**src/rtl/bin2bcd_param.sv**
```systemverilog
// bin2bcd_param: sequential binary-to-BCD converter (shift-and-add-3),
// one input bit per clock, with overflow detection and an optional
// post-conversion HOLD period.
//
// Build option: define BIN2BCD_SIGNED_EN to treat bin as two's complement.
// The magnitude is then converted and the sign is reported on neg.
// Without the macro, bin is unsigned and neg stays 0.
module bin2bcd_param #(
  parameter int BIN_W       = 15,
  parameter int DIGITS      = 5,
  parameter int HOLD_CYCLES = 0
) (
  input  logic                  clk,
  input  logic                  reset_n,
  input  logic                  start,
  input  logic [BIN_W-1:0]      bin,
  output logic                  ready,
  output logic                  busy,
  output logic                  done_tick,
  output logic [4*DIGITS-1:0]   bcd,
  output logic                  overflow,
  output logic                  neg
);

  localparam int BCD_W  = 4 * DIGITS;
  localparam int CNT_W  = (BIN_W > 1) ? $clog2(BIN_W) : 1;
  localparam int HOLD_W = (HOLD_CYCLES > 0) ? (($clog2(HOLD_CYCLES + 1) > 0) ? $clog2(HOLD_CYCLES + 1) : 1) : 1;

  localparam logic [CNT_W-1:0]  CNT_INIT  = CNT_W'(BIN_W - 1);
  localparam logic [HOLD_W-1:0] HOLD_LAST = (HOLD_CYCLES > 0) ? HOLD_W'(HOLD_CYCLES - 1) : '0;

  typedef enum logic [1:0] {
    IDLE = 2'd0,
    OP   = 2'd1,
    DONE = 2'd2,
    HOLD = 2'd3
  } state_t;

  state_t             state;
  logic [BIN_W-1:0]   shreg;
  logic [BCD_W-1:0]   digits;
  logic               ovf_work;
  logic               sign_work;
  logic [CNT_W-1:0]   bit_cnt;
  logic [HOLD_W-1:0]  hold_cnt;

  logic [BCD_W-1:0]   digits_adj;
  logic [BCD_W-1:0]   digits_next;
  logic [BIN_W-1:0]   shreg_next;
  logic               carry_out;
  logic [BIN_W-1:0]   mag;
  logic               sign_in;

  // Each BCD digit above 4 gets +3 so that the following doubling carries
  // correctly into the next digit; the add is 4-bit with no inter-digit carry.
  function automatic logic [BCD_W-1:0] add3_digits(input logic [BCD_W-1:0] d);
    logic [BCD_W-1:0] r;
    r = d;
    for (int k = 0; k < DIGITS; k++) begin
      if (d[4*k +: 4] > 4'd4) begin
        r[4*k +: 4] = d[4*k +: 4] + 4'd3;
      end
    end
    return r;
  endfunction

  // One double-dabble step: adjust digits, then shift {digits, shreg} left.
  // The bit leaving the top digit is the overflow carry.
  always_comb begin
    digits_adj = add3_digits(digits);
    {carry_out, digits_next, shreg_next} = {digits_adj, shreg, 1'b0};
  end

  // Operand conditioning at the accepting edge.
`ifdef BIN2BCD_SIGNED_EN
  // Two's complement input: convert the magnitude. The most negative value
  // negates to itself, which read as unsigned is exactly its magnitude.
  always_comb begin
    sign_in = bin[BIN_W-1];
    mag     = sign_in ? ((~bin) + BIN_W'(1)) : bin;
  end
`else
  // Unsigned input: the operand is used as-is and the sign is always 0.
  always_comb begin
    sign_in = 1'b0;
    mag     = bin;
  end
`endif

  // Control FSM with the working datapath and registered outputs.
  always_ff @(posedge clk or negedge reset_n) begin
    if (!reset_n) begin
      state     <= IDLE;
      ready     <= 1'b1;
      busy      <= 1'b0;
      done_tick <= 1'b0;
      bcd       <= '0;
      overflow  <= 1'b0;
      neg       <= 1'b0;
      shreg     <= '0;
      digits    <= '0;
      ovf_work  <= 1'b0;
      sign_work <= 1'b0;
      bit_cnt   <= '0;
      hold_cnt  <= '0;
    end else begin
      done_tick <= 1'b0;
      case (state)
        IDLE: begin
          if (start) begin
            shreg     <= mag;
            sign_work <= sign_in;
            digits    <= '0;
            ovf_work  <= 1'b0;
            bit_cnt   <= CNT_INIT;
            state     <= OP;
            ready     <= 1'b0;
            busy      <= 1'b1;
          end
        end
        OP: begin
          digits   <= digits_next;
          shreg    <= shreg_next;
          ovf_work <= ovf_work | carry_out;
          bit_cnt  <= bit_cnt - 1'b1;
          if (bit_cnt == '0) begin
            // Last bit shifted: publish the result together with done_tick.
            state     <= DONE;
            done_tick <= 1'b1;
            bcd       <= digits_next;
            overflow  <= ovf_work | carry_out;
            neg       <= sign_work;
          end
        end
        DONE: begin
          if (HOLD_CYCLES > 0) begin
            state    <= HOLD;
            hold_cnt <= '0;
          end else begin
            state <= IDLE;
            ready <= 1'b1;
            busy  <= 1'b0;
          end
        end
        HOLD: begin
          if (hold_cnt == HOLD_LAST) begin
            state <= IDLE;
            ready <= 1'b1;
            busy  <= 1'b0;
          end else begin
            hold_cnt <= hold_cnt + 1'b1;
          end
        end
        default: begin
          state <= IDLE;
          ready <= 1'b1;
          busy  <= 1'b0;
        end
      endcase
    end
  end

endmodule

```
**config.mk**
```make
export PLATFORM = ihp-sg13g2
export DESIGN_NAME = bin2bcd_param
export DESIGN_NICKNAME = d
export VERILOG_FILES = /design/src/rtl/bin2bcd_param.sv
export SDC_FILE = /design/constraint.sdc
export NUM_CORES = 1
export LEC_CHECK = 0
export ABC_AREA = 1
export BUFFER_PORTS_ARGS = -buffer_cell sg13g2_buf_2
export CORE_UTILIZATION = 35
export CTS_CLUSTER_DIAMETER = 60
export CTS_CLUSTER_SIZE = 5
export DETAILED_ROUTE_END_ITERATION = 10
export HOLD_SLACK_MARGIN = 0.05
export SETUP_SLACK_MARGIN = 0.3
export SLEW_MARGIN = 30
export SYNTH_ARGS = -nofsm -noshare
export SYNTH_HDL_FRONTEND = slang
export SYNTH_SLANG_ARGS = --single-unit
```
**constraint.sdc**
```tcl
create_clock -name clk -period 1.6 [get_ports clk]
set_input_delay 0.32 -clock clk [delete_from_list [all_inputs] [get_ports clk]]
set_output_delay 0.32 -clock clk [all_outputs]
set_load 0.005 [all_outputs]
```
==> results of run 1 <==
-- worst max-delay path, stage by stage, from the launching register on --
cell	delay, ns
dfrbpq_1	0.21
a21oi_1	0.23
buf_1	0.24
buf_1	0.20
nand2_1	0.08
o21ai_1	0.05
-- worst max path at each step --
| stage | from | end | slack [ns] | cells after the start |
|---|---|---|---|---|
| global placement | start | shreg[3]$_DFFE_PN0P_ | 0.33 | 7 |
| finish | state[1]$_DFFE_PN0P_ | shreg[3]$_DFFE_PN0P_ | 0.46 | 5 |
| CTS | bit_cnt[0]$_DFFE_PN0P_ | bcd[11]$_DFFE_PN0P_ | 0.38 | 4 |
| global route | state[1]$_DFFE_PN0P_ | shreg[3]$_DFFE_PN0P_ | 0.30 | 5 |
| detailed placement | start | shreg[5]$_DFFE_PN0P_ | 0.26 | 7 |
| floorplan | start | shreg[13]$_DFFE_PN0P_ | 0.67 | 6 |
-- cell usage after synthesis, drive strengths merged --
master,instances
nand2,117
dfrbpq,66
o21ai,49
inv,46
a21oi,16
buf,13
mux2,11
xnor2,9
nor2,8
nand3,6
a22oi,1
nand3b,1
nor3,1
tielo,1
-- kinds of logic (layout without fill, tap and decap cells) --
logic type | count (synthesis) | in the layout | share of synthesized area
XOR/XNOR | 9 | 9 | 0.0236
other | 1 | 1 | 0.00131
AO/OA/AOI/OAI | 66 | 66 | 0.108
flip-flops | 66 | 66 | 0.584
multiplexers | 11 | 11 | 0.0360
AND/OR/NAND/NOR | 133 | 133 | 0.178
buffers and inverters | 59 | 149 | 0.0688
-- area by class of cell --
type,instances,share of cell area
sequential,66,0.497
multi-input combinational,219,0.295
timing repair buffer,72,0.0944
clock buffer,17,0.0603
inverter,46,0.0399
clock inverter,14,0.0117
tie,1,0.00112
-- metal layers --
metal | global-route usage | vias up
Metal1 | - | 1302
Metal2 | 0.122 | 1038
Metal3 | 0.0836 | 26
Metal4 | 0 | 0
Metal5 | 0 | -
-- registers in the layout, indices dropped and copies added (netlist names) --
name       count
bcd           20
digits        20
shreg         15
bit_cnt        4
state          2
busy           1
done_tick      1
overflow       1
ovf_work       1
ready          1
-- where the power goes --
part	switching [W]	total, W	internal (W)
registers	0.000236	0.00354	0.00330
clock network	0.000479	0.00126	0.000780
logic	0.00114	0.00190	0.000766
total	0.00185	0.00671	0.00485
-- per-stage QoR --
step | instance area, um2 | worst slack [ns] | power [W] | hold slack (ns) | utilization
final | 6500 | 0.457 | 0.00671 | 0.157 | 0.429
after global routing | 6500 | 0.304 | 0.00718 | 0.136 | 0.429
after CTS | 6480 | 0.378 | 0.00677 | 0.146 | 0.427
after detailed placement | 6010 | 0.263 | 0.00548 | 0.282 | 0.397
after global placement | 6010 | 0.331 | 0.00540 | 0.280 | 0.397
after floorplan | 5540 | 0.673 | 0.00483 | 0.263 | -
==> results.yml, run 1 <==
timing:
  period_needed_ns: 1.14
  rsz0062_at_grt: "false"
  setup_viol: 0
  worst_pin_slew_ns: 0.262
  slew_viol_final: 0
  drv_fanout: 1
  fin_setup_tns_ns: 0
  hold_viol_final: 0
  slew-limit-headroom: 0.896
  clock_skew_ns: 0.00258
  fin_crit_sh: 0.715
  fmax_ghz: 0.875
clock_network:
  holdBufCountCts: 0
  cts_made_buffers: 17
  cts_tree: "built"
  htreeDepth: 4
  ctsRootBufferMaster: "buf_4"
  cts.sink_count: 66
  cts_resized: 0
  clk_path_buf_depth: 2
  clk_latency_ns: 0.34
  cts_setup_buffers: 0
  path_clk_slew_ns: 0.03
synthesis:
  yosys.area.top_type: "dfrbpq_1"
  yosysSeqAreaShare: 0.584
  netlist_instances: 345
  synth_area_leaders: "dfrbpq_1 (58%), nand2_1 (15%), o21ai_1 (8.0%)"
  yosysTopAreaCellShare: 0.584
  yosysUniqueCellTypes: 19
  netlist_area_um2: 5540
  syn_nets: 363
  synth.avg_cell_area_um2: 16.1
  yosys_warnings: 1
  ys_ff_latch: 66
detailed_routing:
  wl_per_cell_um: 20.9
  drc: 0
  wl_metal3_mm: 4.10
  finalWirelength_mm: 9.08
  wl_metal4_um: 115
  drt-vias-per-instance: 5.44
  dr.pass1.iters: 4
  topRoutingLayerUsed: "Metal4"
  wl_metal2_mm: 4.87
  num_vias: 2366
  drtIter0Drc: 143
  antenna_left: 0
place:
  io_buffers: 41
  globalplace.congestion: 0.481
  dp_hpwl_mm: 6.81
  dp_cells: 402
grt:
  grt_usage: 0.0504
  antenna_found_initial: 0
  first_global_vias: 2520
  grt_max_degree: 17
  grt_pass1_wl_mm: 14.8
  gr-total-overflow: 0
layout:
  multi_input_area_um2: 1920
  layout_commonest_cell: "nand2_1"
  fill_cells: 921
  layout-drive-gt1-share: 0.149
  stdcell_count: 435
  nets: 441
  syn2layout_area_growth_pct: 17.3
  final_cell_mix: "nand2_1 (117), dfrbpq_1 (66), inv_1 (57)"
  num_antenna_cells: 0
  register_area_um2: 3230
die:
  core_region_area_um2: 15200
  tapCellCount: 0
  start_util: 0.366
  io_pins: 43
  row_count: 32
  die_area_um2: 25900
  fp.dieH_um: 161
  die_x_um: 161
outcome:
  status: "finished, violations left"
  violations: "fanout limit"
power_and_ir_drop:
  p_per_area_nw_per_um2: 1030
  ir_worst_vdd_v: 0.0422
  cellLeakagePower_nw: 577
critical_path:
  reg2reg_from: "state[1]$_DFFE_PN0P_"
  endpoint_kind: "register"
  cp.arrival_ns: 1.35
  required_ns: 1.80
  path_class: "register to register"
  reg2reg_slack_ns: 0.46
  r2r-end: "shreg[3]$_DFFE_PN0P_"
  ff2ff_path_depth: 5
  cp_max_fo: 8
  start_kind: "register"
flow_run:
  drv_cap: 0
hold_path:
  hold_depth: 3
  whs_endpoint: "shreg[0]$_DFFE_PN0P_"
  min_from: "bin[0]"
  min_path_type: "primary input to register"
Power figures use the tool's default switching activity.
==> run 2, diff against run 1 <==
==> constraint.sdc (replaced) <==
create_clock -name clk -period 1 [get_ports clk]
set_input_delay 0.2 -clock clk [delete_from_list [all_inputs] [get_ports clk]]
set_output_delay 0.2 -clock clk [all_outputs]
set_load 0.005 [all_outputs]
==> run 2 against run 1 <==
Against the previous run:
- the flow still finishes with violations (fanout limit)
- sequential power up 62%
- core utilization up 8.1 points
- routed wire length up 18%
- cell count up 15%
- non-clock buffer count up 65
- worst setup slack worse by 0.35 ns
- clock-buffer cell count unchanged
- cell area up 19%
- clock skew up 0.00070 ns
- critical path type unchanged
- largest cell class unchanged
==> results.yml, run 2 (synthesis gave the netlist of run 1 again) <==
die:
  die_x_um: 161
  core_region_area_um2: 15200
  start_util: 0.366
  fp.dieH_um: 161
  die_area_um2: 25900
  row_count: 32
  tapCellCount: 0
  io_pins: 43
timing:
  worst_slack_ns: 0.104
  slew_viol_final: 0
  period_needed_ns: 0.896
  setup_viol: 0
  fmax_ghz: 1.12
  clock_skew_ns: 0.00327
  drv_fanout: 1
  hold_viol_final: 0
  rsz0062_at_grt: "true"
  worst_pin_slew_ns: 0.211
  slew-limit-headroom: 0.916
  fin_crit_sh: 0.896
  fin_setup_tns_ns: 0
detailed_routing:
  wl_metal3_mm: 4.28
  antenna_left: 0
  wl_per_cell_um: 21.4
  drt-vias-per-instance: 5.24
  dr.pass1.iters: 4
  num_vias: 2618
  topRoutingLayerUsed: "Metal4"
  finalWirelength_mm: 10.7
  drc: 0
  wl_metal4_um: 240
  wl_metal2_mm: 6.16
  drtIter0Drc: 97
power_and_ir_drop:
  clockPowerShare: 0.160
  seqPwrFrac: 0.455
  p_per_area_nw_per_um2: 1630
  combPwrFrac: 0.385
  fin_total_pwr_w: 0.0126
  internal_power_w: 0.00897
  switching_share: 0.288
  p_switching_w: 0.00362
  ir_worst_vdd_v: 0.0302
  cellLeakagePower_nw: 522
flow_run:
  drv_cap: 0
layout:
  layout-drive-gt1-share: 0.340
  num_antenna_cells: 0
  syn2layout_area_growth_pct: 39.6
  nets: 506
  fill_cells: 863
  final_area_um2: 7730
  final_cell_mix: "nand2_1 (69), buf_1 (60), dfrbpq_1 (56)"
  utilization: 0.510
  reg.largest.list: "bcd (20), digits (20), shreg (15)"
  layout_commonest_cell: "nand2_1"
place:
  io_buffers: 41
  dp_slack_ns: 0.0382
  placed_cell_area_um2: 6250
  globalplace.congestion: 0.492
  dp_hpwl_mm: 7.15
clock_network:
  cts.sink_count: 66
  ctsRootBufferMaster: "buf_4"
  cts_made_buffers: 17
  clk_path_buf_depth: 2
  cts_tree: "built"
  path_clk_slew_ns: 0.03
  clk_latency_ns: 0.34
  htreeDepth: 4
outcome:
  status: "finished, violations left"
  violations: "fanout limit"
critical_path:
  reg2reg_from: "state[0]$_DFFE_PN0P_"
  reg2reg_slack_ns: 0.10
  path_class: "register to register"
  endpoint_kind: "register"
  cp_max_fo: 7
  start_kind: "register"
  cp.arrival_ns: 1.12
  r2r-end: "bcd[17]$_DFFE_PN0P_"
  required_ns: 1.22
  ff2ff_path_depth: 8
grt:
  grt_usage: 0.0549
  antenna_found_initial: 0
  grt_max_degree: 17
  first_global_vias: 2608
  grt_pass1_wl_mm: 16.0
  gr-total-overflow: 0
hold_path:
  whs_endpoint: "busy$_DFFE_PN0P_"
  min_from: "start"
  min_path_type: "primary input to register"
  hold_depth: 3
run 2: cell count changes in the layout (fill, tap and decap cells not counted), moves of 2 or more:
cell      delta
nand2_2     +48
dfrbpq_2    +10
a21oi_1      -3
dfrbpq_1    -10
a21oi_2      +3
inv_2        +7
buf_1       +32
nand2_1     -48
buf_2        +7
buf_8       +12
buf_16       +6
buf_4        +7
inv_1       -10
inv_8        +2
run 2: power groups by stage:
stage                     Clock [W]  Sequential (W)  Combinational (W)
after floorplan                   0         0.00564            0.00227
after global placement            0         0.00570            0.00326
after detailed placement          0         0.00572            0.00334
after CTS                   0.00206         0.00567            0.00437
after global routing        0.00217         0.00581            0.00537
final                       0.00202         0.00573            0.00485
run 2: final cells by class:
type                    instances  area (um2)  area share
clock buffers                  17         392      0.0507
clock inverters                14        76.2     0.00986
inverters                      46         303      0.0392
multi-input cells             219        2120       0.274
flip-flops and latches         66        3250       0.421
tie cells                       1        7.26    0.000939
repair buffers                137        1580       0.205
run 2: through the flow:
step	cells	hold slack, ns
after floorplan	345	0.263
after global placement	413	0.283
after detailed placement	413	0.286
after CTS	476	0.0512
after global routing	500	0.0531
final	500	0.0622
run 2: layer usage:
| layer | track usage | vias up |
|---|---|---|
| Metal4 | 0 | 0 |
| Metal3 | 0.0820 | 48 |
| Metal2 | 0.145 | 1124 |
| Metal1 | - | 1446 |
| Metal5 | 0 | - |
run 2: timing repair:
item                                    CTS  global route
setup buffers                            31            24
hold endpoints to repair                  1             0
endpoints found under the setup margin   88            88
pin swaps                                 6            15
resized for setup                        74            34
hold buffers                              1             0
run 2: worst max-delay path: stages, from the launching register on:
cell and delay, ns:
dfrbpq_1 0.18, inv_2 0.03, nor2_2 0.10, nand3_1 0.11, buf_4 0.12, inv_8 0.04
buf_1 0.08, buf_1 0.07, o21ai_1 0.05
run 2: how the worst max path moves through the flow:
| stage | start | endpoint | slack, ns | cells after the start |
|---|---|---|---|---|
| finish | state[0]$_DFFE_PN0P_ | bcd[17]$_DFFE_PN0P_ | 0.10 | 8 |
| global route | digits[1]$_DFFE_PN0P_ | digits[1]$_DFFE_PN0P_ | 0.04 | 7 |
| CTS | state[0]$_DFFE_PN0P_ | bcd[12]$_DFFE_PN0P_ | 0.11 | 6 |
| detailed placement | state[1]$_DFFE_PN0P_ | digits[1]$_DFFE_PN0P_ | 0.04 | 5 |
| global placement | start | shreg[4]$_DFFE_PN0P_ | 0.06 | 7 |
| floorplan | bit_cnt[0]$_DFFE_PN0P_ | bcd[11]$_DFFE_PN0P_ | 0.12 | 5 |
